--- src/rtl/serial_cmpl_pkg.sv ---
// Shared types and constants for the bit-serial two's-complement negator.
package serial_cmpl_pkg;

   typedef enum logic [1:0] {
      IDLE   = 2'd0,
      COPY   = 2'd1,
      INVERT = 2'd2
   } cmpl_state_t;

   localparam int CMPL_DEFAULT_WIDTH = 8;

endpackage

--- src/rtl/serial_cmpl_cell.sv ---
// One-bit step of the negator: copy bits until the first one has passed, then invert.
module serial_cmpl_cell
   import serial_cmpl_pkg::*;
(
   input  logic        bit_in,
   input  cmpl_state_t state_in,
   output logic        bit_out,
   output cmpl_state_t state_next
);

   always_comb begin
      bit_out    = (state_in == INVERT) ? ~bit_in : bit_in;
      state_next = state_in;
      // The first one seen while copying is kept as-is; every later bit is inverted.
      if ((state_in == COPY) && bit_in) begin
         state_next = INVERT;
      end
   end

endmodule

--- src/rtl/serial_complementor.sv ---
// Bit-serial two's-complement negator, LSB first, one bit per clock.
// Optional overflow flag output enabled by defining SERIAL_CMPL_OVF_EN.
module serial_complementor
   import serial_cmpl_pkg::*;
#(
   parameter int WIDTH = CMPL_DEFAULT_WIDTH
) (
   input  logic             clk,
   input  logic             rst,
   input  logic             start,
   input  logic [WIDTH-1:0] din,
   output logic             busy,
   output logic             done,
   output logic [WIDTH-1:0] dout
`ifdef SERIAL_CMPL_OVF_EN
   ,
   output logic             ovf
`endif
);

   localparam int CNT_W = $clog2(WIDTH + 1);
   localparam logic [CNT_W-1:0] LAST = CNT_W'(WIDTH - 1);

   cmpl_state_t      state_q, state_d;
   logic [WIDTH-1:0] shift_q, shift_d;
   logic [WIDTH-1:0] result_q, result_d;
   logic [WIDTH-1:0] dout_q, dout_d;
   logic [CNT_W-1:0] count_q, count_d;
   logic             busy_q, busy_d;
   logic             done_q, done_d;
`ifdef SERIAL_CMPL_OVF_EN
   logic             ovf_q, ovf_d;
`endif

   logic             cell_bit;
   cmpl_state_t      cell_state;

   serial_cmpl_cell u_cell (
      .bit_in     (shift_q[0]),
      .state_in   (state_q),
      .bit_out    (cell_bit),
      .state_next (cell_state)
   );

   always_comb begin
      state_d  = state_q;
      shift_d  = shift_q;
      result_d = result_q;
      dout_d   = dout_q;
      count_d  = count_q;
      busy_d   = busy_q;
      done_d   = 1'b0;
`ifdef SERIAL_CMPL_OVF_EN
      ovf_d    = ovf_q;
`endif
      case (state_q)
         IDLE: begin
            if (start) begin
               shift_d  = din;
               result_d = '0;
               count_d  = '0;
               state_d  = COPY;
               busy_d   = 1'b1;
            end
         end
         COPY, INVERT: begin
            // Result fills from the MSB side so bit 0 lands at position 0 after WIDTH steps.
            shift_d  = shift_q >> 1;
            result_d = {cell_bit, result_q[WIDTH-1:1]};
            count_d  = count_q + CNT_W'(1);
            state_d  = cell_state;
            if (count_q == LAST) begin
               state_d = IDLE;
               dout_d  = result_d;
               done_d  = 1'b1;
               busy_d  = 1'b0;
`ifdef SERIAL_CMPL_OVF_EN
               ovf_d   = (state_q == COPY) && shift_q[0];
`endif
            end
         end
         default: begin
            state_d = IDLE;
            busy_d  = 1'b0;
         end
      endcase
   end

   always_ff @(posedge clk or posedge rst) begin
      if (rst) begin
         state_q  <= IDLE;
         shift_q  <= '0;
         result_q <= '0;
         dout_q   <= '0;
         count_q  <= '0;
         busy_q   <= 1'b0;
         done_q   <= 1'b0;
`ifdef SERIAL_CMPL_OVF_EN
         ovf_q    <= 1'b0;
`endif
      end else begin
         state_q  <= state_d;
         shift_q  <= shift_d;
         result_q <= result_d;
         dout_q   <= dout_d;
         count_q  <= count_d;
         busy_q   <= busy_d;
         done_q   <= done_d;
`ifdef SERIAL_CMPL_OVF_EN
         ovf_q    <= ovf_d;
`endif
      end
   end

   assign busy = busy_q;
   assign done = done_q;
   assign dout = dout_q;
`ifdef SERIAL_CMPL_OVF_EN
   assign ovf  = ovf_q;
`endif

endmodule

--- config.mk ---
export PLATFORM = ihp-sg13g2
export DESIGN_NAME = serial_complementor
export DESIGN_NICKNAME = d
export VERILOG_FILES = /design/src/rtl/serial_cmpl_pkg.sv /design/src/rtl/serial_cmpl_cell.sv /design/src/rtl/serial_complementor.sv
export SDC_FILE = /design/constraint.sdc
export NUM_CORES = 1
export LEC_CHECK = 0
export BUFFER_PORTS_ARGS = -buffer_cell sg13g2_buf_2
export CORE_MARGIN = 20
export CORE_UTILIZATION = 60
export CTS_BUF_LIST = sg13g2_buf_8
export DETAILED_ROUTE_END_ITERATION = 16
export PLACE_DENSITY = 0.83
export SLEW_MARGIN = 30
export SYNTH_ARGS = -nofsm -noshare
export SYNTH_HDL_FRONTEND = slang
export SYNTH_SLANG_ARGS = --single-unit
--- constraint.sdc ---
create_clock -name clk -period 1.95 [get_ports clk]
set_input_delay 0.0975 -clock clk [delete_from_list [all_inputs] [get_ports clk]]
set_output_delay 0.0975 -clock clk [all_outputs]
set_load 0.05 [all_outputs]
## Word-level counts from Yosys, hierarchy flattened

Index checks and enable logic that the tools add are counted.

- Logic and storage cells: 39
- Bits in registers: 32

- $add $sub $neg: 1
- Bitwise logic cells: 1
- Multiplexer cells: 16
- Reduce and logical (&&, ||, !) cells: 8
- Eq/ne operators: 6

Operators with widths:

| kind | number |
|---|---|
| $pmux 8 s2 | 2 |
| $mux 8 | 2 |
| $pmux 4 s2 | 1 |
| $reduce_and 2->1 | 4 |
| $mux 2 | 3 |
| $mux 1 | 5 |
| $add 4x1->4 const B | 1 |
| $eq 4x3->1 const B | 1 |
| $mux 4 | 1 |
| $ne 2x2->1 const B | 2 |
| $pmux 2 s2 | 1 |
| $ne 3x2->1 const B | 1 |
| $eq 2x1->1 const B | 1 |
| $eq 2x2->1 const B | 1 |
| $logic_not 2->1 | 1 |
| $pmux 1 s2 | 1 |
| $reduce_bool 2->1 | 1 |
| $reduce_or 2->1 | 1 |
| $logic_and 1x1->1 | 1 |
| $not 1->1 | 1 |

## Logic depth before layout (Yosys ltp)

Gate-level depths: netlist of the first run.

- Depth in word-level cells: 5
- Mapped depth: 5
- Depth with buffers taken out: 3

## Cells and area by module

From an unflattened synthesis of the first run, not the netlist that was laid out.

- Cells, all modules: 180
- Area, all modules: 3097.1 um^2

Modules (own cells, without submodules):

| module | seq. area each (um^2) | area an instance (um^2) | instances | cells an instance |
|---|---|---|---|---|
| serial_complementor | 1518.7 | 3042.6 | 1 | 175 |
| serial_cmpl_cell | 0.0 | 54.4 | 1 | 5 |

## Least setup slack after synthesis of the first run

No wires, ideal clock.

- Kind: register to register
- From: register count_q[0]
- To: register dout_q[0], in the netlist dout[0]
- Data required time: 1.827 ns
- Cell stages (with the launch flop): 4
- Buffers on the path: 0
- Library setup time: 0.123 ns
- Arrival: 0.916 ns
- Path slack: 0.911 ns
- Cell sequence: dfrbpq_1 > nand3_1 > nor3_2 > mux2_1

- Cells in the longest elaborated chain, start to end: 2

Ends and longest elaborated chain:

| what | line | source |
|---|---|---|
| start, declared | serial_complementor.sv:28 | `logic [CNT_W-1:0] count_q, count_d;` |
| start signal, assigned | serial_complementor.sv:106 | `count_q <= count_d;` |
| $eq 4x3->1 | serial_complementor.sv:72 | `if (count_q == LAST) begin` |
| $reduce_and 2->1 (no source line) | -- |  |
| end signal, assigned | serial_complementor.sv:105 | `dout_q <= dout_d;` |
| end, declared | serial_complementor.sv:27 | `logic [WIDTH-1:0] dout_q, dout_d;` |

Every way passes these cells.
A chain may end at the register's enable or synchronous reset.

## Worst setup path in the final report of the first run

- From: register count_q[0]
- To: register dout_q[2], in the netlist dout[2]

The elaborated chain is that of the path after synthesis.

==> flow_summary.toml, run 1 <==
[worst_setup_path]
r2r_cells = 3
crit_end = "dout[2]"
start_kind = "register"
cp_data_required_time_ns = 2.00
worstPathMaxFanout = 8
crit_start = "count_q[0]"
reg2reg_to = "dout[2]"
timing.rr.start = "count_q[0]"
regToRegSetupSlack_ns = 0.71
end_kind = "register"
worst-setup-path-type = "register to register"
crit_arrival_ns = 1.29

[logic_synthesis]
synth_nets = 190
yosysWarnings = 1
yosysSeqAreaShare_pct = 49.50
syn_avg_cell_area_sq_um = 17.14
yosys.area.top_type = "dfrbpq_1"
syn_inst = 179
yosys.cell_types.count = 24
synth_top_area_share_pct = 49.50
synth_area_leaders = "dfrbpq_1 (49%), mux2_1 (10%), a21oi_1 (5.9%)"
syn_area_sq_um = 3068
synth-seq-cells = 31

[floorplanning]
io-pin-count = 21
core.rowCount = 18
tap-cell-count = 0
start_util_pct = 63.48
dieHeight_um = 111.5
dieArea_sq_um = 12430
die_w_um = 111.5
core_sq_um = 4834

[routing]
vias_per_cell = 6.542
wirelength_mm = 5.251
dr.first_iter.drc_count = 54
drtAntennaViolNets = 0
post_drt_wl_per_cell_um = 24.31
remaining_drc_errors = 0
num_vias = 1413
first_pass_iters = 4

[clock_network]
htree_levels = 3
cts.sinks = 31
hold_buffers = 0
clk_pin_slew_ns = 0.02
postCtsSetupBuffers = 0
cts_made_buffers = 9
root_buffer = "buf_8"
cts_buffer_depth = 2
cts_resized = 0
clk_latency_ns = 0.17
cts_tree = "done"

[place]
placedCellCount = 206
place.port_buffers = 20
hpwl_mm = 3.997
post-place-ws_ns = 0.7114
gp_congestion = 0.4895

[sta]
drv_fanout = 0
rsz0062_at_grt = "false"
setup_viol = 0
fin_ws_ns = 0.7053
clock.fmax_ghz = 0.8034
period_share_pct = 63.83
fin_worst_skew_ns = 0.002648
hold_ws_ns = 0.2209
timing.setup.tns_ns = 0
fin_crit_ns = 1.245
maxSlewViolCount = 0
hold_violations = 0
tightest_slew_ns = 0.3368
slew_headroom_pct = 86.57

[worst_hold_path]
hp-start = "start"
hp-class = "primary input to register"

[layout]
drive_gt1_share_pct = 14.35
areaGrowthSynthToFinish_pct = 14.55
nets = 228
final-instance-count-excl-fill = 216
n_antenna_cell = 0

[pwr]
leakagePower_uw = 0.1069
power_density_nw_per_um2 = 782.5
vdd_drop_max_mv = 13.66

[grt]
grt-ovfl-total = 0
grt_pass1_vias = 1449
grt_max_degree = 9
grt_usage_pct = 6.448
antenna_found_initial = 0
grt_pass1_wl_mm = 8.676

[run_status]
status = "finished clean"

[job]
cap_violations = 0
-- where the power goes --
part | switching [uW] | total (uW) | internal [uW]
Sequential | 167 | 1370 | 1200
Combinational | 484 | 864 | 381
Clock | 177 | 516 | 339
Total | 827 | 2750 | 1920
-- layer usage --
metal	vias to the layer above	GRT usage (%)	wire, um
Metal5	-	0	0
Metal4	0	0.1173	142
Metal3	29	10.44	2404
Metal2	645	15.95	2705
Metal1	739	-	-
-- cell usage in the layout (no fill, tap or decap), drive strengths merged, types with 2 or more instances in the layout --
cell type  synthesis  final
a21oi             20     20
o21ai             19     19
or2                7      7
and2               9      9
nor2               3      3
inv                6      7
a22oi              3      3
nand2              3      3
nand3              7      7
nand2b            16     16
buf               13     49
dfrbpq            31     31
a221oi            10     10
nand4              3      3
nand3b             2      2
mux2              17     17
nor2b              4      4
-- logic make-up (layout without fill, tap and decap cells) --
logic type                Yosys count  after routing  share of synthesized area (%)
AOI/OAI and AO/OA                  53             53                          17.74
xor gates and xnor gates            2              2                         0.9462
buffers and inverters              19             56                          4.258
DFF                                31             31                          49.50
muxes                              17             17                          10.05
and+or+nand+nor                    57             57                          17.51
-- how the worst min path moves through the flow --
stage | to | depth (start not counted)
final | state_q[0] | 3
after global routing | result_q[2] | 2
after CTS | state_q[0] | 3
after detailed placement | state_q[0] | 1
after global placement | state_q[0] | 1
after floorplan | dout[0] | 1
-- Yosys cell counts, drive strengths merged --
cell	number
or3	1
a21oi	20
nor3	1
or2	7
o21ai	19
mux2	17
and2	9
buf	13
dfrbpq	31
or4	1
nand3	7
inv	6
nand4	3
a221oi	10
nand3b	2
nand2	3
xor2	1
xnor2	1
a21o	1
nor2	3
nor2b	4
a22oi	3
nand2b	16
-- metrics by stage --
step | power [uW] | utilization (%) | cell area (sq um)
2_1_floorplan | 2001 | - | 3068
3_5_place_dp | 2226 | 68.21 | 3297
3_3_place_gp | 2174 | 68.21 | 3297
6_report | 2750 | 72.71 | 3514
4_1_cts | 2753 | 72.71 | 3514
5_1_grt | 2909 | 72.71 | 3514
-- registers in the layout, indices dropped and copies added (netlist names) --
signal	flops
dout	8
shift_q	8
result_q	7
count_q	4
state_q	2
busy	1
done	1
-- area by class of cell --
type / instances / area, sq um
Clock inverter: 1 / 5.443
Clock buffer: 9 / 212.3
Timing Repair Buffer: 40 / 326.6
Fill cell: 209 / 1319
Inverter: 6 / 32.66
Sequential cell: 31 / 1519
Multi-Input combinational cell: 129 / 1419
-- critical path, cell delays in order, from the launching register on --
cell,delay (ns)
dfrbpq_1,0.26
nand3_1,0.27
nor3_2,0.36
mux2_1,0.23
Note: power is estimated with default switching activity, not from simulation.
==> inputs of run 2 (changes only) <==
--- a/config.mk
+++ b/config.mk
@@ -7,10 +7,10 @@
 export LEC_CHECK = 0
 export BUFFER_PORTS_ARGS = -buffer_cell sg13g2_buf_2
 export CORE_MARGIN = 20
-export CORE_UTILIZATION = 60
+export CORE_UTILIZATION = 59
 export CTS_BUF_LIST = sg13g2_buf_8
 export DETAILED_ROUTE_END_ITERATION = 16
-export PLACE_DENSITY = 0.83
+export PLACE_DENSITY = 0.82
 export SLEW_MARGIN = 30
 export SYNTH_ARGS = -nofsm -noshare
 export SYNTH_HDL_FRONTEND = slang
==> constraint.sdc (replaced) <==
create_clock -name clk -period 1.2 [get_ports clk]
set_input_delay 0.06 -clock clk [delete_from_list [all_inputs] [get_ports clk]]
set_output_delay 0.06 -clock clk [all_outputs]
set_load 0.05 [all_outputs]
==> run 2 against run 1 <==
Via count rose by 3.7%. Final area grew 1.5%. First-iteration DRC count up 89%. Core utilization is 0.59 points higher. Combinational power is 68% higher. Non-clock buffer count increased by 7. Critical endpoint is now count_q[2]. Cell count increased by 3.2%.
==> flow_summary.toml, run 2 (same netlist as run 1, synthesis figures left out) <==
[clock_network]
hold_buffers = 0
clk_latency_ns = 0.16
clk_pin_slew_ns = 0.03
htree_levels = 3
cts_tree = "done"
cts_made_buffers = 9
cts_resized = 0
postCtsSetupBuffers = 0
cts_buffer_depth = 2
cts.sinks = 31
root_buffer = "buf_8"

[routing]
remaining_drc_errors = 0
wirelength_mm = 5.434
dr.first_iter.drc_count = 102
num_vias = 1465
first_pass_iters = 4
post_drt_wl_per_cell_um = 24.37
metal4_length_um = 244
metal3_wirelength_mm = 2.157
vias_per_cell = 6.570
drtAntennaViolNets = 0
wl_metal2_mm = 3.031

[pwr]
seqPwrFrac_pct = 49.1
p_int_uw = 3143
leakagePower_uw = 0.1074
vdd_drop_max_mv = 15.00
comb_power_share_pct = 32.3
clkPwrFrac_pct = 18.5
p_switching_uw = 1326
switching_share_pct = 29.68
power_density_nw_per_um2 = 1253

[sta]
fin_worst_skew_ns = 0.003751
tightest_slew_ns = 0.2435
rsz0062_at_grt = "false"
clock.fmax_ghz = 0.9763
fin_crit_ns = 1.024
timing.setup.tns_ns = 0
setup_viol = 0
period_share_pct = 85.36
fin_ws_ns = 0.1757
slew_headroom_pct = 90.29
maxSlewViolCount = 0
drv_fanout = 0
hold_violations = 0

[job]
cap_violations = 0

[layout]
final-instance-count-excl-fill = 223
areaGrowthSynthToFinish_pct = 16.26
nets = 235
finalCoreUtilization_pct = 73.30
mostFrequentLayoutCells = "dfrbpq_1 (31), buf_1 (26), buf_2 (21), a21oi_1 (20), o21ai_1 (19)"
drive_gt1_share_pct = 14.35
n_antenna_cell = 0
layout_commonest_cell = "dfrbpq_1"

[worst_setup_path]
worst-setup-path-type = "register to register"
cp_data_required_time_ns = 1.23
worstPathMaxFanout = 7
start_kind = "register"
crit_arrival_ns = 1.05
cp_slowest_cell = "dfrbpq_1"
path_common_cell = "buf_1"
slowest_delay_ns = 0.23
crit_chain = "buf_1 > buf_1 > nor2_1 > nand2b_1 > a221oi_1"
end_kind = "register"

[run_status]
status = "finished clean"

[place]
hpwl_mm = 4.035
post-place-ws_ns = 0.1936
placedCellCount = 213
gp_congestion = 0.4845
place.port_buffers = 20

[floorplanning]
io-pin-count = 21
start_util_pct = 63.05
core.rowCount = 18
core_sq_um = 4866
dieHeight_um = 112.1
dieArea_sq_um = 12570
die_w_um = 112.1
tap-cell-count = 0

[grt]
grt_max_degree = 9
grt_pass1_wl_mm = 8.985
grt_pass1_vias = 1456
antenna_found_initial = 0
grt-ovfl-total = 0
grt_usage_pct = 6.520

[worst_hold_path]
hp-class = "primary input to register"
[run 2: layout make-up]
class | instances | area, sq um
flip-flops and latches | 31 | 1519
multi-input cells | 129 | 1419
fillers | 210 | 1299
repair buffers | 47 | 379.2
clock buffers | 9 | 212.3
inverters | 6 | 32.66
clock inverters | 1 | 5.443
[run 2: metal layers]
| metal | vias to the layer above | part of all wire (%) | global-route usage (%) |
|---|---|---|---|
| Metal1 | 757 | - | - |
| Metal2 | 658 | 56 | 18.15 |
| Metal3 | 50 | 40 | 8.864 |
| Metal4 | 0 | 4.5 | 0.3903 |
| Metal5 | - | 0 | 0 |
[run 2: critical path, delay by kind of cell, from the launching register on]
family | cells | cell delay [ns]
AO/OA/AOI/OAI | 1 | 0.14
buffers and inverters | 2 | 0.32
flip-flops | 1 | 0.23
AND/OR/NAND/NOR | 2 | 0.19
[run 2: metrics by stage]
stage / hold slack [ns] / power (uW) / cell area [sq um]
floorplan: 0.2812 / 3252 / 3068
global placement: 0.3074 / 3552 / 3349
detailed placement: 0.3086 / 3631 / 3349
CTS: 0.1724 / 4476 / 3567
global route: 0.1879 / 4726 / 3567
finish: 0.1807 / 4469 / 3567
[run 2: worst paths after layout]
check | start | end | slack (ns) | cells after the start
min in group asynchronous | rst | dout[2] | 0.24 | 2
worst max register to register | state_q[0] | count_q[2] | 0.18 | 5
worst min register to register | dout[3] | dout[3] | 0.31 | 1
max in group asynchronous | rst | shift_q[4] | 0.66 | 3
worst min-delay path | start | state_q[0] | 0.18 | 3
worst max-delay path | state_q[0] | count_q[2] | 0.18 | 5
[run 2: power groups by stage]
stage	clock network (uW)	registers, uW	logic, uW
after detailed placement	0	2200	1430
final	829	2190	1450
after CTS	845	2200	1440
after global routing	889	2230	1600
after floorplan	0	2260	997
after global placement	0	2180	1370
==> inputs of run 3 (changes only) <==
--- a/config.mk
+++ b/config.mk
@@ -11,6 +11,7 @@
 export CTS_BUF_LIST = sg13g2_buf_8
 export DETAILED_ROUTE_END_ITERATION = 16
 export PLACE_DENSITY = 0.82
+export REMOVE_ABC_BUFFERS = 1
 export SLEW_MARGIN = 30
 export SYNTH_ARGS = -nofsm -noshare
 export SYNTH_HDL_FRONTEND = slang
==> run 3 against run 2 <==
Critical path type unchanged. Clock skew decreased by 0.0021 ns. Largest cell class unchanged. Clock-buffer cell count unchanged. First-iteration DRC count increased by 39%. Cell count shrank 0.90%. Highest routed layer unchanged. Total power grew 0.80%.
==> flow_summary.toml, run 3 (same netlist as run 1, synthesis figures left out) <==
[run_status]
status = "finished clean"

[sta]
hold_violations = 0
maxSlewViolCount = 0
fin_crit_ns = 1.056
clock.fmax_ghz = 0.9467
slew_headroom_pct = 87.48
hold_ws_ns = 0.2008
fin_ws_ns = 0.1437
drv_fanout = 0
fin_worst_skew_ns = 0.001636
rsz0062_at_grt = "false"
period_share_pct = 88.03
setup_viol = 0
tightest_slew_ns = 0.3139

[pwr]
vdd_drop_max_mv = 9.317
p_switching_uw = 1362
leakagePower_uw = 0.1075
switching_share_pct = 30.23
seqPwrFrac_pct = 49.5
p_int_uw = 3143
clkPwrFrac_pct = 18.6
comb_power_share_pct = 31.9
power_density_nw_per_um2 = 1261

[layout]
mostFrequentLayoutCells = "dfrbpq_1 (31), buf_2 (23), buf_1 (21), a21oi_1 (20), o21ai_1 (19)"
multi_input_area_sq_um = 1419
final-instance-count-excl-fill = 221
nets = 233
areaGrowthSynthToFinish_pct = 16.44
n_fill_cell = 209
n_antenna_cell = 0
layout_commonest_cell = "dfrbpq_1"
register_area_sq_um = 1519
drive_gt1_share_pct = 15.84

[floorplanning]
tap-cell-count = 0
core.rowCount = 18
dieArea_sq_um = 12570
dieHeight_um = 112.1
start_util_pct = 63.05
core_sq_um = 4866
die_w_um = 112.1
io-pin-count = 21

[routing]
dr.first_iter.drc_count = 142
wirelength_mm = 5.555
post_drt_wl_per_cell_um = 25.14
vias_per_cell = 6.688
first_pass_iters = 4
drtAntennaViolNets = 0
num_vias = 1478
remaining_drc_errors = 0

[worst_setup_path]
crit_start = "state_q[0]"
crit_family = "buffers and inverters"
slowest_delay_ns = 0.26
crit_arrival_ns = 1.09
end_kind = "register"
timing.rr.start = "state_q[0]"
cp_data_required_time_ns = 1.24
r2r_cells = 6
start_kind = "register"
regToRegSetupSlack_ns = 0.14
worstPathMaxFanout = 8
worst-setup-path-type = "register to register"
crit_chain = "buf_2 > buf_1 > buf_1 > nand2b_1 > o21ai_1 > o21ai_1"
cp_slowest_cell = "dfrbpq_1"
reg2reg_to = "shift_q[0]"
path_buf_inv = 3

[clock_network]
clk_pin_slew_ns = 0.03
cts_tree = "done"
postCtsSetupBuffers = 0
cts_resized = 0
cts_made_buffers = 9
cts.sinks = 31
clk_latency_ns = 0.16
root_buffer = "buf_8"
cts_buffer_depth = 2
hold_buffers = 0
htree_levels = 3

[place]
gp_congestion = 0.4982
place.port_buffers = 20
placedCellCount = 211
hpwl_mm = 4.283
post-place-ws_ns = 0.1672

[worst_hold_path]
hp-class = "primary input to register"
holdPathStages = 3
hp-start = "start"
min_to = "state_q[0]"

[job]
cap_violations = 0

[grt]
grt_pass1_vias = 1520
grt-ovfl-total = 0
antenna_found_initial = 0
grt_usage_pct = 6.796
grt_max_degree = 9
grt_pass1_wl_mm = 9.345
[run 3: tightest hold or removal path, stage by stage]
cell	delay (ns)
buf_2	0.10
nand2b_1	0.10
a21oi_1	0.07
[run 3: power by group through the flow]
stage               Combinational, uW  Sequential [uW]  Clock, uW
global route                     1600             2280        892
floorplan                         799             2410          0
CTS                              1420             2230        850
global placement                 1340             2210          0
finish                           1440             2230        838
detailed placement               1420             2230          0
[run 3: metal layers]
layer   wire length, um  up-vias  global-route usage, %
Metal4              350        0                 0.1952
Metal3             2357       62                  9.994
Metal2             2847      666                  18.11
Metal5                0        -                      0
Metal1                -      750                      -
[run 3: through the flow]
step           total power [uW]  cell area, sq um  setup TNS [ns]  util [%]
2_1_floorplan              3206              2970          -1.970         -
3_3_place_gp               3546              3355               0     68.94
3_5_place_dp               3657              3355               0     68.94
4_1_cts                    4504              3573               0     73.42
5_1_grt                    4765              3573               0     73.42
6_report                   4505              3573               0     73.42
[run 3: worst max-delay path by stage]
| stage | end | slack, ns | cells past startpoint |
|---|---|---|---|
| global route | shift_q[0] | 0.006 | 6 |
| detailed placement | shift_q[0] | 0.17 | 6 |
| finish | shift_q[0] | 0.14 | 6 |
| global placement | shift_q[0] | 0.27 | 6 |
| floorplan | dout[0] | -0.17 | 3 |
| CTS | shift_q[0] | 0.16 | 6 |
[run 3: area by class of cell]
type / instances / share of cell area [%]
Inverter: 6 / 0.9142
Clock inverter: 1 / 0.1524
Clock buffer: 9 / 5.942
Multi-Input combinational cell: 129 / 39.72
Sequential cell: 31 / 42.51
Timing Repair Buffer: 45 / 10.77
